===== config.mk =====
export PLATFORM = asap7
export DESIGN_NAME = prbs_serial_tx
export DESIGN_NICKNAME = d
export VERILOG_FILES = /design/src/rtl/prbs_pkg.sv /design/src/rtl/prbs_word_gen.sv /design/src/rtl/prbs_serial_tx.sv
export SDC_FILE = /design/constraint.sdc
export NUM_CORES = 1
export LEC_CHECK = 0
export ABC_AREA = 1
export BUFFER_PORTS_ARGS = -buffer_cell BUFx2_ASAP7_75t_R
export CAP_MARGIN = 0
export CORE_UTILIZATION = 56
export CORNER = WC
export CTS_CLUSTER_DIAMETER = 10
export DETAILED_ROUTE_END_ITERATION = 7
export PLACE_DENSITY_LB_ADDON = 0.25
export SLEW_MARGIN = 20
export SYNTH_ARGS = -nofsm -noshare
export SYNTH_HDL_FRONTEND = slang
export SYNTH_SLANG_ARGS = --single-unit

===== constraint.sdc =====
# times in ps, capacitances in fF
create_clock -name clk -period 2710 [get_ports clk]
set_clock_uncertainty 10 [all_clocks]
set_input_delay 406.5 -clock clk [delete_from_list [all_inputs] [get_ports clk]]
set_output_delay 406.5 -clock clk [all_outputs]
set_load 1 [all_outputs]

===== src/rtl/prbs_pkg.sv =====
// prbs_pkg: pattern-mode encodings, per-mode LFSR lengths/taps/masks and default seed.
package prbs_pkg;
  localparam logic [1:0] MODE_PRBS7  = 2'd0;
  localparam logic [1:0] MODE_PRBS15 = 2'd1;
  localparam logic [1:0] MODE_PRBS31 = 2'd2;
  localparam logic [1:0] MODE_FIXED  = 2'd3;
  localparam int LEN7  = 7;
  localparam int LEN15 = 15;
  localparam int LEN31 = 31;
  localparam int TAP7_A  = 6;
  localparam int TAP7_B  = 5;
  localparam int TAP15_A = 14;
  localparam int TAP15_B = 13;
  localparam int TAP31_A = 30;
  localparam int TAP31_B = 27;
  localparam logic [30:0] MASK7  = 31'((64'd1 << LEN7) - 64'd1);
  localparam logic [30:0] MASK15 = 31'((64'd1 << LEN15) - 64'd1);
  localparam logic [30:0] MASK31 = 31'((64'd1 << LEN31) - 64'd1);
  localparam logic [30:0] DEFAULT_SEED = '1;
  function automatic logic [30:0] mode_mask(input logic [1:0] m);
    return m == MODE_PRBS7 ? MASK7 : m == MODE_PRBS15 ? MASK15 : MASK31;
  endfunction
endpackage


===== src/rtl/prbs_word_gen.sv =====
// prbs_word_gen: unrolled WIDTH-step Fibonacci LFSR producing one word and the advanced state.
module prbs_word_gen
  import prbs_pkg::*;
#(
  parameter int WIDTH = 32,
  parameter logic [30:0] SEED = DEFAULT_SEED
) (
  input  logic [30:0]      state,
  input  logic [1:0]       mode,
  output logic [WIDTH-1:0] word,
  output logic [30:0]      next_state
);
  logic [30:0] mask;
  logic [30:0] s;
  logic fb;
  always_comb begin
    mask = mode_mask(mode);
    s = state & mask;
    fb = 1'b0;
    word = '0;
    // an all-zero masked state would lock up, so restart from the seed
    if (s == '0) s = SEED & mask;
    for (int i = 0; i < WIDTH; i++) begin
      fb = mode == MODE_PRBS7  ? s[TAP7_A] ^ s[TAP7_B] :
           mode == MODE_PRBS15 ? s[TAP15_A] ^ s[TAP15_B] : s[TAP31_A] ^ s[TAP31_B];
      word[WIDTH-1-i] = fb;
      s = {s[29:0], fb} & mask;
    end
    next_state = mode == MODE_FIXED ? state : s;
  end
endmodule


===== src/rtl/prbs_serial_tx.sv =====
// prbs_serial_tx: selectable PRBS/fixed word generator with MSB-first serializer,
// error injection and enable gating, all in the bit-clock domain.
module prbs_serial_tx
  import prbs_pkg::*;
#(
  parameter int WIDTH = 32,
  parameter logic [30:0] SEED = DEFAULT_SEED
) (
  input  logic             clk,
  input  logic             reset,
  input  logic             enable_i,
  input  logic [1:0]       mode_i,
  input  logic [WIDTH-1:0] pattern_i,
  input  logic             inject_err_i,
  output logic             serial_o,
  output logic             word_start_o,
  output logic [1:0]       mode_o
);
  localparam int CW = $clog2(WIDTH);
  logic [CW-1:0] cnt;
  logic [WIDTH-1:0] sr, gen_word, word;
  logic [30:0] lfsr, lfsr_next;
  logic pend, load;
  prbs_word_gen #(.WIDTH(WIDTH), .SEED(SEED)) u_gen (
    .state(lfsr), .mode(mode_i), .word(gen_word), .next_state(lfsr_next)
  );
  assign load = enable_i && cnt == '0;
  // corruption is applied after generation so the LFSR sequence is untouched
  assign word = (mode_i == MODE_FIXED ? pattern_i : gen_word)
              ^ {pend | inject_err_i, {(WIDTH-1){1'b0}}};
  always_ff @(posedge clk or posedge reset)
    if (reset) begin
      cnt <= '0;
      sr <= '0;
      lfsr <= SEED;
      pend <= 1'b0;
      serial_o <= 1'b0;
      word_start_o <= 1'b0;
      mode_o <= MODE_PRBS7;
    end else if (!enable_i) begin
      cnt <= '0;
      serial_o <= 1'b0;
      word_start_o <= 1'b0;
    end else if (load) begin
      cnt <= CW'(1);
      sr <= word;
      lfsr <= lfsr_next;
      pend <= 1'b0;
      serial_o <= word[WIDTH-1];
      word_start_o <= 1'b1;
      mode_o <= mode_i;
    end else begin
      cnt <= cnt == CW'(WIDTH-1) ? '0 : cnt + CW'(1);
      sr <= sr << 1;
      pend <= pend | inject_err_i;
      serial_o <= sr[WIDTH-2];
      word_start_o <= 1'b0;
    end
endmodule

After elaboration in Yosys (flattened, before gate mapping) --
Cells that the tools add are included.
Operators by class: add/sub/neg operators 1, equality and inequality tests 3, mux-type cells 77, bitwise logic cells 132, reduce and logical (&&, ||, !) cells 6
Operator list (count):
- $and 31x31->31 | 33
- $mux 31 | 4
- $xor 1x1->1 | 96
- $mux 1 | 69
- $mux 32 | 1
- $xor 32x32->32 | 1
- $logic_not 31->1 | 1
- $mux 5 | 3
- $add 5x1->5 const B | 1
- $eq 5x5->1 const B | 1
- $logic_not 5->1 | 1
- $reduce_and 3->1 | 1
- $eq 2x1->1 const B | 1
- $eq 2x2->1 const B | 1
- $logic_not 2->1 | 1
- $reduce_and 2->1 | 1
- $logic_and 1x1->1 | 1
- $not 1->1 | 1
- $or 1x1->1 | 1
Word-level totals: register bits 72, input bits 38, output and inout bits 4

Logic depth before layout (Yosys ltp) --
Gate-level depths: netlist of the first run.
depth in word-level cells 137, depth in mapped cells 26, mapped depth without buffers 24

Modules after synthesis --
From an unflattened synthesis of the first run, not the netlist that was laid out.
Unflattened totals: cell total of the unflattened synthesis 949, area, all modules 107.528 um2
Modules (own cells, without submodules):
- prbs_serial_tx | times used 1, cells each 480, area each 63.102 um2, seq. area each 27.294 um2
- prbs_word_gen | times used 1, cells each 469, area each 44.425 um2, seq. area each 0.000 um2

Worst setup path before layout of the first run --
Ideal clock, no wire load.
path kind input to register, from input mode_i[1], to register sr[1], setup time 37.0 ps, data arrival time 1132.0 ps, path slack 1531.0 ps, stages on the path 24, path buffers 2, cell sequence BUFx12f > INVx8 > BUFx12f > AOI21x1 > NOR2x1 > NAND2x2 > NOR2x2 > NAND3x2 > NAND2x2 > XNOR2x1 > OAI21x1 > NAND2x1 > AOI21x1 > XOR2x1 > AOI21x1 > AND2x2 > OAI21x1 > INVx3 > AOI21x1 > AOI21x1 > AND2x2 > OAI21x1 > NAND2x1 > AOI21x1
Between the ends: word-level cells in the longest chain between the ends 52, elaborated cells between the ends (all ways) 136
Ends and longest elaborated chain:
- from (decl) | RTL line prbs_serial_tx.sv:12 | input logic [1:0] mode_i,
- $eq 2x1->1 | RTL line prbs_pkg.sv:21, prbs_word_gen.sv:25
- $mux 31 (2 in a row) | RTL line prbs_pkg.sv:21 | return m == MODE_PRBS7 ? MASK7 : m == MODE_PRBS15 ? MASK15 : MASK31;
- $and 31x31->31 | RTL line prbs_word_gen.sv:18 | s = state & mask;
- $logic_not 31->1 | RTL line prbs_word_gen.sv:22 | if (s == '0) s = SEED & mask;
- $mux 31 | RTL line prbs_word_gen.sv:22
- $xor 1x1->1 | RTL line prbs_word_gen.sv:25 | mode == MODE_PRBS15 ? s[TAP15_A] ^ s[TAP15_B] : s[TAP31_A] ^ s[TAP31_B];
- $mux 1 | RTL line prbs_word_gen.sv:25
- $mux 1 | RTL line prbs_word_gen.sv:24 | fb = mode == MODE_PRBS7 ? s[TAP7_A] ^ s[TAP7_B] :
- [30 not listed]
- $xor 1x1->1 | RTL line prbs_word_gen.sv:24
- $mux 1 | RTL line prbs_word_gen.sv:24
- $and 31x31->31 (6 in a row) | RTL line prbs_word_gen.sv:27 | s = {s[29:0], fb} & mask;
- $xor 1x1->1 | RTL line prbs_word_gen.sv:24
- $mux 1 | RTL line prbs_word_gen.sv:24
- $mux 32 (*) | RTL line prbs_serial_tx.sv:29 | assign word = (mode_i == MODE_FIXED ? pattern_i : gen_word)
- $xor 32x32->32 (*) | RTL line prbs_serial_tx.sv:30 | ^ {pend | inject_err_i, {(WIDTH-1){1'b0}}};
- $mux 31 (*) | RTL line prbs_serial_tx.sv:44 | end else if (load) begin
- to (signal assigned) | RTL line prbs_serial_tx.sv:46 | sr <= word;
- to (signal assigned) | RTL line prbs_serial_tx.sv:54 | sr <= sr << 1;
- to (decl) | RTL line prbs_serial_tx.sv:21 | logic [WIDTH-1:0] sr, gen_word, word;
Mark *: on every way between the ends. The rest lies on a longest branch, timed or not. A chain may end at the register's enable or synchronous reset.

Final worst setup path of the first run --
Ends and elaborated chain as after synthesis.

==> key figures, run 1 <==
Setup path
  • Reg2Reg Depth: 21
  • WP data arrival: 1446 ps
  • Critical Path RT: 2761 ps
  • CP startpoint: mode_i[1]
  • R2R Setup Slk: 1725 ps
  • Slowest stage cell on the critical path: NAND2x2
  • Most frequent CP cell: AOI21x1
  • Critical Path End: sr[1]$_DFFE_PP0P_
  • CP peak stage delay: 118 ps
  • Critical path, cell by cell: BUFx2 -> BUFx6f -> INVx8 -> NAND2x2 -> OAI21x1 -> NAND2x1 -> NOR2x2 -> NAND3x2 -> NAND2x2 -> XNOR2x1 -> OAI21x1 -> NAND2x1 -> AOI21x1 -> XOR2x1 -> AOI21x1 -> AND2x2 -> OAI21x1 -> INVx3 -> AOI21x1 -> AOI21x1 -> AND2x2 -> OAI21x1 -> NAND2x1 -> AOI21x1
  • Crit-path max FO: 33
  • R2R Path Start: lfsr[5]$_DFFE_PP1P_
  • CP endpoint kind: register
  • Crit start category: input port
  • Worst r2r dst: sr[1]$_DFFE_PP0P_
  • Critical path class: in2reg

Synthesis
  • Synth Instances: 744
  • XOR/XNOR share of the synthesized area: 0.0780
  • Count of cell types in the netlist: 38
  • Yosys reg bits: 72
  • Largest family of logic cells by synthesized area: compound AO/OA/AOI/OAI gates
  • Complex-gate fraction of the synthesized area: 0.320
  • Avg Cell Area, Syn: 0.125 µm²
  • Ys Warns: 1
  • Synth Cell Area: 93.3 µm²
  • Post-synthesis sequential area ratio: 0.292
  • Synthesized-area fraction occupied by and/or/nand/nor cells: 0.220
  • Adder-cell share of the synthesized area: 0

Pwr
  • Peak VDD IR: 451 µV
  • Power Density: 1730 mW/mm²
  • Leakage power total: 0.949 µW

Clock tree
  • Root Buffer: BUFx4
  • Clk buf depth: 2
  • Post-CTS Setup Inserts: 0
  • Total CTS buffers: 9
  • Clk sinks: 72
  • Cts hold-fix bufs: 0
  • H-tree depth: 3
  • Clk Latency, worst-skew pair: 94 ps
  • Reg clk slew, reported paths: 35 ps
  • CTS tree: built
  • Post-CTS Resized: 0

Timing
  • Final setup fails: 0
  • Achievable frequency: 717 MHz
  • TNS Setup: 0 ps
  • Least-Margin Pin Slew: 232 ps
  • Worst slew margin: 0.274
  • Post-route minimum period: 1395 ps
  • RSZ-0062 raised after global routing: no
  • Hold Vio Cnt, Final: 0
  • Max Slew Vio Count: 0
  • Part of the cycle the worst path needs: 0.515

Global route
  • Gr usage total: 0.111
  • GR Overflow Total: 0
  • Largest net degree at the start of global routing: 42
  • Vias in the first global route: 6149
  • First-pass GRT wire length: 3180 µm

Finish
  • Share of cells above drive strength 1: 0.253
  • Final core utilization: 0.626
  • Most frequent cells in the layout: INVx1 (97), NAND2x1 (80), DFFASRHQNx1 (72), TIEHIx1 (72)
  • Layout filler cell count: 865
  • # diodes: 0
  • Footprint of the multi-input gates: 57.7 µm²
  • Synthesis-to-layout area growth: 9.42%
  • Commonest non-fill, non-tap cell in the layout: INVx1
  • Storage cell area: 27.3 µm²
  • Nets: 879

Route
  • M4 routed wirelength: 220 µm
  • WL/cell: 2.16 µm
  • Vias: 6853
  • Total routed wirelength: 2020 µm
  • Drt first-iter violations: 189
  • Detailed-route vias per instance: 7.30
  • M3 Wirelength: 999 µm
  • DRC viols: 0
  • M2 WL: 760 µm
  • Highest metal used: M5
  • Post-route ant nets: 0
  • First drt pass iteration count: 4

Hold path
  • Worst hold path type: reg2reg

Placed design
  • Routability Congestion: 0.635
  • HPWL Detailed: 1560 µm
  • Port Buf Inserts: 41

Die
  • Initial Utilization: 0.572
  • Die Height: 14.9 µm
  • Die Width: 14.9 µm
  • # IOs: 42
  • Die outline area: 222 µm²
  • # rows: 47
  • Core Region: 163 µm²

Outcome
  • Run status: completed

Flow run
  • Max-cap violations: 0
## worst min-delay path by stage
stage | from | end | slack, ps | cells after the start
2_1_floorplan | sr[11]$_DFFE_PP0P_ | sr[11]$_DFFE_PP0P_ | 69 | 1
3_3_place_gp | sr[7]$_DFFE_PP0P_ | sr[7]$_DFFE_PP0P_ | 71 | 1
3_5_place_dp | sr[17]$_DFFE_PP0P_ | sr[17]$_DFFE_PP0P_ | 73 | 1
4_1_cts | sr[17]$_DFFE_PP0P_ | sr[17]$_DFFE_PP0P_ | 73 | 1
5_1_grt | sr[12]$_DFFE_PP0P_ | sr[12]$_DFFE_PP0P_ | 75 | 1
6_report | sr[11]$_DFFE_PP0P_ | sr[11]$_DFFE_PP0P_ | 73 | 1
## state kept, by name, summed over array words and instances, names as in the netlist
register	count
cnt	5
lfsr	31
mode_o	2
pend	1
serial_o	1
sr	31
word_start_o	1
## synthesized netlist by cell type (all sizes together)
library cell	instances	share of area
NAND2	88	0.087
TIEHI	1	0.00047
XOR2	29	0.050
OR3	10	0.0094
AO21	65	0.061
XNOR2	16	0.028
INV	106	0.052
AND3	15	0.014
OA211	16	0.020
OA21	34	0.037
AOI22	15	0.023
AND2	28	0.027
AND5	1	0.0012
DFFASRHQN	72	0.29
NOR2	66	0.064
AOI221	8	0.017
OR2	2	0.0019
AOI21	54	0.067
OAI21	62	0.077
NOR3	2	0.0048
NAND3	5	0.010
AO221	10	0.016
BUF	39	0.037
## power by group
group	internal [µW]	switching (µW)	total (µW)	leakage (µW)
Sequential	32.9	9.04	42.2	0.170
Combinational	49.8	65.8	116	0.746
Clock	9.42	8.39	17.8	0.0323
Total	92.2	83.2	176	0.949
## final cells by class
class                      count  area share
tap                           94      0.0268
multi-input combinational    526       0.565
inverter                     106      0.0481
tie                           72      0.0308
clock inverter                 1    0.000857
timing repair buffer          54      0.0441
sequential                    72       0.267
clock buffer                  14      0.0171
## critical path: cells and delay by family
family | cells | cell delay (ps)
and+or+nand+nor | 9 | 430
AOI/OAI and AO/OA | 9 | 331
buffers and inverters | 4 | 168
xor gates and xnor gates | 2 | 87
## stage by stage
| step | setup WS, ps | hold slack (ps) | instances | area [µm²] | power, µW |
|---|---|---|---|---|---|
| global route | 1267 | 75.2 | 939 | 102 | 183 |
| detailed placement | 1125 | 72.7 | 918 | 99.3 | 158 |
| global placement | 1143 | 71.3 | 918 | 99.3 | 156 |
| floorplan | 1531 | 69.2 | 815 | 96.4 | 144 |
| CTS | 1228 | 72.6 | 933 | 101 | 175 |
| finish | 1315 | 72.9 | 939 | 102 | 176 |
## logic make-up (layout without fill, tap and decap cells)
family	after synthesis	count (layout)
DFF	72	72
buffers and inverters	145	175
and+or+nand+nor	217	217
xor gates and xnor gates	45	45
AOI/OAI and AO/OA	264	264
other	1	72
## layer usage
metal	vias up	GRT usage
M6	0	0
M2	3822	0.277
M1	2567	-
M4	40	0.0200
M5	0	0.0278
M7	-	0
M3	424	0.218
No activity file was read; power rests on OpenSTA's default activity.
==> run 2: changes to the inputs <==
--- a/config.mk
+++ b/config.mk
@@ -5,7 +5,7 @@
 export SDC_FILE = /design/constraint.sdc
 export NUM_CORES = 1
 export LEC_CHECK = 0
-export ABC_AREA = 1
+export ABC_AREA = 0
 export BUFFER_PORTS_ARGS = -buffer_cell BUFx2_ASAP7_75t_R
 export CAP_MARGIN = 0
 export CORE_UTILIZATION = 56
==> constraint.sdc (replaced) <==
# times in ps, capacitances in fF
create_clock -name clk -period 1290 [get_ports clk]
set_clock_uncertainty 10 [all_clocks]
set_input_delay 193.5 -clock clk [delete_from_list [all_inputs] [get_ports clk]]
set_output_delay 193.5 -clock clk [all_outputs]
set_load 1 [all_outputs]
==> run 2 against run 1 <==
Worst setup slack worse by 930 ps. Register-to-register slack worse by 1200 ps. Non-clock buffer count is 2 lower. Die area is 6.5% lower. Critical path depth is 12 lower. Synthesized cell count is 15% lower. Clock-buffer cell count is 2 lower. Utilization is 0.10 points lower. Via count is 8.9% lower. Global-route usage is 0.25 points higher. Clock power is 89% higher. Combinational power is 140% higher.
==> key figures, run 2 <==
Timing
  • Final setup fails: 0
  • Hold Vio Cnt, Final: 0
  • Achievable frequency: 1110 MHz
  • Worst slew margin: 0.245
  • Max Slew Vio Count: 0
  • TNS Setup: 0 ps
  • Least-Margin Pin Slew: 242 ps
  • Hold Slack: 70.0 ps
  • Post-route minimum period: 901 ps
  • RSZ-0062 raised after global routing: no
  • Part of the cycle the worst path needs: 0.698

Route
  • M3 Wirelength: 993 µm
  • M4 routed wirelength: 174 µm
  • First drt pass iteration count: 4
  • M2 WL: 684 µm
  • WL/cell: 2.36 µm
  • Detailed-route vias per instance: 7.71
  • Post-route ant nets: 0
  • Drt first-iter violations: 191
  • Vias: 6246
  • Total routed wirelength: 1910 µm
  • DRC viols: 0

Clock tree
  • H-tree depth: 3
  • Post-CTS Resized: 0
  • Post-CTS Setup Inserts: 0
  • Cts hold-fix bufs: 0
  • Clk Latency, worst-skew pair: 95 ps
  • Root Buffer: BUFx4
  • CTS tree: built
  • Total CTS buffers: 9
  • Clk buf depth: 2
  • Reg clk slew, reported paths: 37 ps
  • Clk sinks: 72

Placed design
  • Placed Cells: 790
  • Routability Congestion: 0.620
  • Port Buf Inserts: 41
  • Post-DP Area: 91.5 µm²
  • HPWL Detailed: 1400 µm

Pwr
  • Switching Fraction: 0.400
  • Power Density: 4440 mW/mm²
  • Peak VDD IR: 1180 µV
  • Combinational Power Share: 0.667
  • Switching power: 167 µW
  • Clk network pwr share: 0.081
  • Leakage power total: 0.863 µW
  • Internal power: 249 µW
  • Sequential Power Share: 0.252

Synthesis
  • Adder-cell share of the synthesized area: 0
  • Count of cell types in the netlist: 40
  • Dominant synthesized flop cell: DFFASRHQNx1
  • XOR/XNOR share of the synthesized area: 0.151
  • Largest family of logic cells by synthesized area: compound AO/OA/AOI/OAI gates
  • Synth top area share: 0.316
  • Asr flop ratio synth: 1.00
  • Top-count cell post-synth: DFFASRHQNx1
  • Cell taking the most area after synthesis: DFFASRHQNx1
  • Ys Warns: 1
  • Yosys reg bits: 72
  • Top cells by area, synth: DFFASRHQNx1 (32%), XOR2x2 (9.3%), OA211x2 (5.3%), XNOR2x2 (4.6%), OA21x2 (4.5%)
  • Post-synthesis sequential area ratio: 0.316
  • Synth Instances: 632
  • Synth Cell Area: 86.4 µm²
  • Complex-gate fraction of the synthesized area: 0.268
  • Avg Cell Area, Syn: 0.137 µm²
  • Top post-synthesis cells by count: DFFASRHQNx1 (72), XOR2x2 (50), INVx1 (47)
  • Synthesized-area fraction occupied by and/or/nand/nor cells: 0.191

Finish
  • Final instance area: 93.9 µm²
  • Nets: 753
  • Synthesis-to-layout area growth: 8.74%
  • Most frequent cells in the layout: DFFASRHQNx1 (72), TIEHIx1 (72), XOR2x2 (50), BUFx2 (50), INVx1 (44)
  • Share of cells above drive strength 1: 0.407
  • # diodes: 0
  • Top Registers: lfsr (31), sr (31), cnt (5)
  • Finished Layout Cells: 810

Die
  • Die outline area: 208 µm²
  • Initial Utilization: 0.575
  • Core Region: 150 µm²
  • Die Width: 14.4 µm
  • Die Height: 14.4 µm
  • # rows: 45
  • # IOs: 42

Outcome
  • Run status: completed

Global route
  • GR Overflow Total: 0
  • First-pass GRT wire length: 3020 µm
  • Vias in the first global route: 5737
  • Gr usage total: 0.114
  • Largest net degree at the start of global routing: 45

Setup path
  • CP endpoint kind: register
  • Crit start category: input port
  • R2R Setup Slk: 525 ps
  • Critical path class: in2reg
  • Critical Path RT: 1344 ps
  • WP data arrival: 955 ps
  • Crit-path max FO: 36

Flow run
  • Max-cap violations: 0

Hold path
  • Worst hold path type: reg2reg
-- run 2: area by class of cell --
cell class	count	area, µm²
clock buffers	12	1.27
clock inverters	4	0.335
fillers	799	56.3
inverters	48	2.20
multi-input cells	460	52.7
flip-flops and latches	72	27.3
well taps	90	2.62
tie cells	72	3.15
repair buffers	52	4.32
-- run 2: final timing paths --
| path | start | end | cells past startpoint |
|---|---|---|---|
| max | mode_i[1] | sr[2]$_DFFE_PP0P_ | 12 |
| min | sr[27]$_DFFE_PP0P_ | sr[27]$_DFFE_PP0P_ | 1 |
| max reg2reg | lfsr[8]$_DFFE_PP1P_ | sr[2]$_DFFE_PP0P_ | 11 |
| min reg2reg | sr[27]$_DFFE_PP0P_ | sr[27]$_DFFE_PP0P_ | 1 |
| max in group asynchronous | reset | sr[20]$_DFFE_PP0P_ | 5 |
| min in group asynchronous | reset | cnt[4]$_DFF_PP0_ | 2 |
-- run 2: power groups by stage --
stage / registers, µW / clock network (µW) / logic (µW)
finish: 105 / 33.7 / 278
global route: 106 / 35.8 / 289
CTS: 104 / 34.1 / 276
detailed placement: 106 / 0 / 275
global placement: 105 / 0 / 272
floorplan: 91.6 / 0 / 263
-- run 2: per-layer routing --
metal  GRT usage  part of all wire  vias up
M5        0.0326             0.031        0
M3         0.240              0.52      393
M2         0.258              0.36     3531
M7             0                 0        -
M4        0.0205             0.091       56
M6             0                 0        0
M1             -                 -     2266
-- run 2: cell families (layout without fill, tap and decap cells) --
family,count (synthesis),count (layout)
xor gates and xnor gates,81,81
and+or+nand+nor,179,179
AOI/OAI and AO/OA,200,200
other,1,72
DFF,72,72
buffers and inverters,99,116
-- run 2: critical path: stages --
cell	delay (ps)
BUFx2	68
NOR2x2	122
OR3x1	64
AO32x1	69
OR3x1	52
OA211x2	69
XOR2x2	62
AND4x1	48
AO211x2	55
AND5x1	66
AO21x1	28
OA22x2	32
-- run 2: through the flow --
stage                     power (µW)   util  worst slack, ps
final                            417  0.625              389
after global routing             431  0.625              384
after CTS                        414  0.620              412
after detailed placement         380  0.609              311
after global placement           378  0.609              320
after floorplan                  354      -              488
==> run 3: changes to the inputs <==
==> constraint.sdc (replaced) <==
# times in ps, capacitances in fF
create_clock -name clk -period 880 [get_ports clk]
set_clock_uncertainty 10 [all_clocks]
set_input_delay 132 -clock clk [delete_from_list [all_inputs] [get_ports clk]]
set_output_delay 132 -clock clk [all_outputs]
set_load 1 [all_outputs]
==> run 3 against run 2 <==
Sequential cell count is the same. Critical path type is now reg2reg. Via count grew 1.3%. Critical endpoint unchanged. Largest power group unchanged. Clock power grew 50%.
==> key figures, run 3 (synthesis results as in run 2) <==
Outcome
  • Run status: completed

Placed design
  • Port Buf Inserts: 41
  • HPWL Detailed: 1440 µm
  • Routability Congestion: 0.622

Pwr
  • Leakage power total: 0.856 µW
  • Power Density: 6520 mW/mm²
  • Final Total Pwr: 611 µW
  • Peak VDD IR: 2030 µV

Global route
  • First-pass GRT wire length: 2980 µm
  • GR Overflow Total: 0
  • Largest net degree at the start of global routing: 40
  • Gr usage total: 0.113
  • Vias in the first global route: 5606

Setup path
  • Crit-path max FO: 9
  • Critical Path RT: 938 ps
  • WP data arrival: 819 ps
  • CP endpoint kind: register
  • R2R Setup Slk: 119 ps
  • Critical path class: reg2reg
  • Crit start category: register

Timing
  • Achievable frequency: 1310 MHz
  • RSZ-0062 raised after global routing: no
  • Hold Slack: 66.0 ps
  • TNS Setup: 0 ps
  • Final setup fails: 0
  • Part of the cycle the worst path needs: 0.865
  • Least-Margin Pin Slew: 244 ps
  • Max Slew Vio Count: 0
  • Hold Vio Cnt, Final: 0
  • Worst slew margin: 0.237
  • Post-route minimum period: 761 ps

Route
  • Total routed wirelength: 1900 µm
  • First drt pass iteration count: 4
  • Vias: 6325
  • M4 routed wirelength: 179 µm
  • Detailed-route vias per instance: 7.79
  • WL/cell: 2.34 µm
  • M2 WL: 687 µm
  • Post-route ant nets: 0
  • DRC viols: 0
  • M3 Wirelength: 967 µm
  • Drt first-iter violations: 255

Finish
  • Top Registers: lfsr (31), sr (31), cnt (5)
  • Final core utilization: 0.624
  • Share of cells above drive strength 1: 0.409
  • Synthesis-to-layout area growth: 8.47%
  • # diodes: 0
  • Most frequent cells in the layout: DFFASRHQNx1 (72), TIEHIx1 (72), BUFx2 (52), XOR2x2 (50), INVx1 (44)
  • Nets: 755
  • Layout filler cell count: 851

Clock tree
  • Root Buffer: BUFx4
  • Clk Latency, worst-skew pair: 94 ps
  • Cts hold-fix bufs: 0
  • Post-CTS Resized: 0
  • Reg clk slew, reported paths: 38 ps
  • Post-CTS Setup Inserts: 0
  • Total CTS buffers: 9
  • Clk sinks: 72
  • Clk buf depth: 2
  • H-tree depth: 3
  • CTS tree: built

Die
  • Die Width: 14.4 µm
  • Initial Utilization: 0.575
  • Core Region: 150 µm²
  • Die outline area: 208 µm²
  • Die Height: 14.4 µm
  • # IOs: 42
  • # rows: 45

Flow run
  • Max-cap violations: 0

Hold path
  • Worst hold path type: in2async
-- run 3: cell count changes in the layout (fill, tap and decap cells not counted), sizes merged --
cell,delta
BUF,+2
-- run 3: cell type report --
cell class	count	area, µm²	share of cell area
Multi-Input combinational cell	460	52.7	0.563
Sequential cell	72	27.3	0.291
Timing Repair Buffer	54	4.01	0.0428
Tie cell	72	3.15	0.0336
Tap cell	90	2.62	0.0280
Inverter	48	2.20	0.0235
Clock buffer	12	1.34	0.0143
Clock inverter	4	0.335	0.00358
-- run 3: metrics by stage --
step / instance area (µm²) / worst slack [ps] / cells
6_report: 93.7 / 119 / 812
3_3_place_gp: 92.0 / 62.2 / 796
3_5_place_dp: 92.0 / 46.4 / 796
2_1_floorplan: 89.5 / 140 / 703
4_1_cts: 93.7 / 122 / 812
5_1_grt: 93.7 / 89.8 / 812
-- run 3: path summary, 6_finish.rpt --
path | start | to | cells after the start
worst max-delay path | lfsr[8]$_DFFE_PP1P_ | sr[2]$_DFFE_PP0P_ | 11
worst min-delay path | reset | sr[2]$_DFFE_PP0P_ | 2
worst max register to register | lfsr[8]$_DFFE_PP1P_ | sr[2]$_DFFE_PP0P_ | 11
worst min register to register | sr[26]$_DFFE_PP0P_ | sr[26]$_DFFE_PP0P_ | 1
max in group asynchronous | reset | sr[29]$_DFFE_PP0P_ | 3
min in group clk | enable_i | cnt[0]$_DFF_PP0_ | 2
-- run 3: metal layers --
layer	vias up	track usage	part of all wire
M1	2272	-	-
M2	3553	0.265	0.36
M3	442	0.231	0.51
M4	55	0.0193	0.094
M5	3	0.0330	0.033
M6	0	0	0.0026
M7	-	0	0
-- run 3: critical path, cell delays in order (launching register included) --
cell and delay [ps]:
DFFASRHQNx1 151, AND4x1 73, AO21x1 41, AND4x1 58
NOR2x1 42, AOI221x1 71, XNOR2x2 60, AND4x1 47
AO211x2 54, AND5x1 66, AO21x1 27, OA22x2 32
-- run 3: power by group --
part / total, µW / internal (µW) / switching, µW / leakage (µW)
registers: 153 / 111 / 42.1 / 0.175
logic: 407 / 233 / 174 / 0.654
clock network: 50.5 / 23.0 / 27.4 / 0.0277
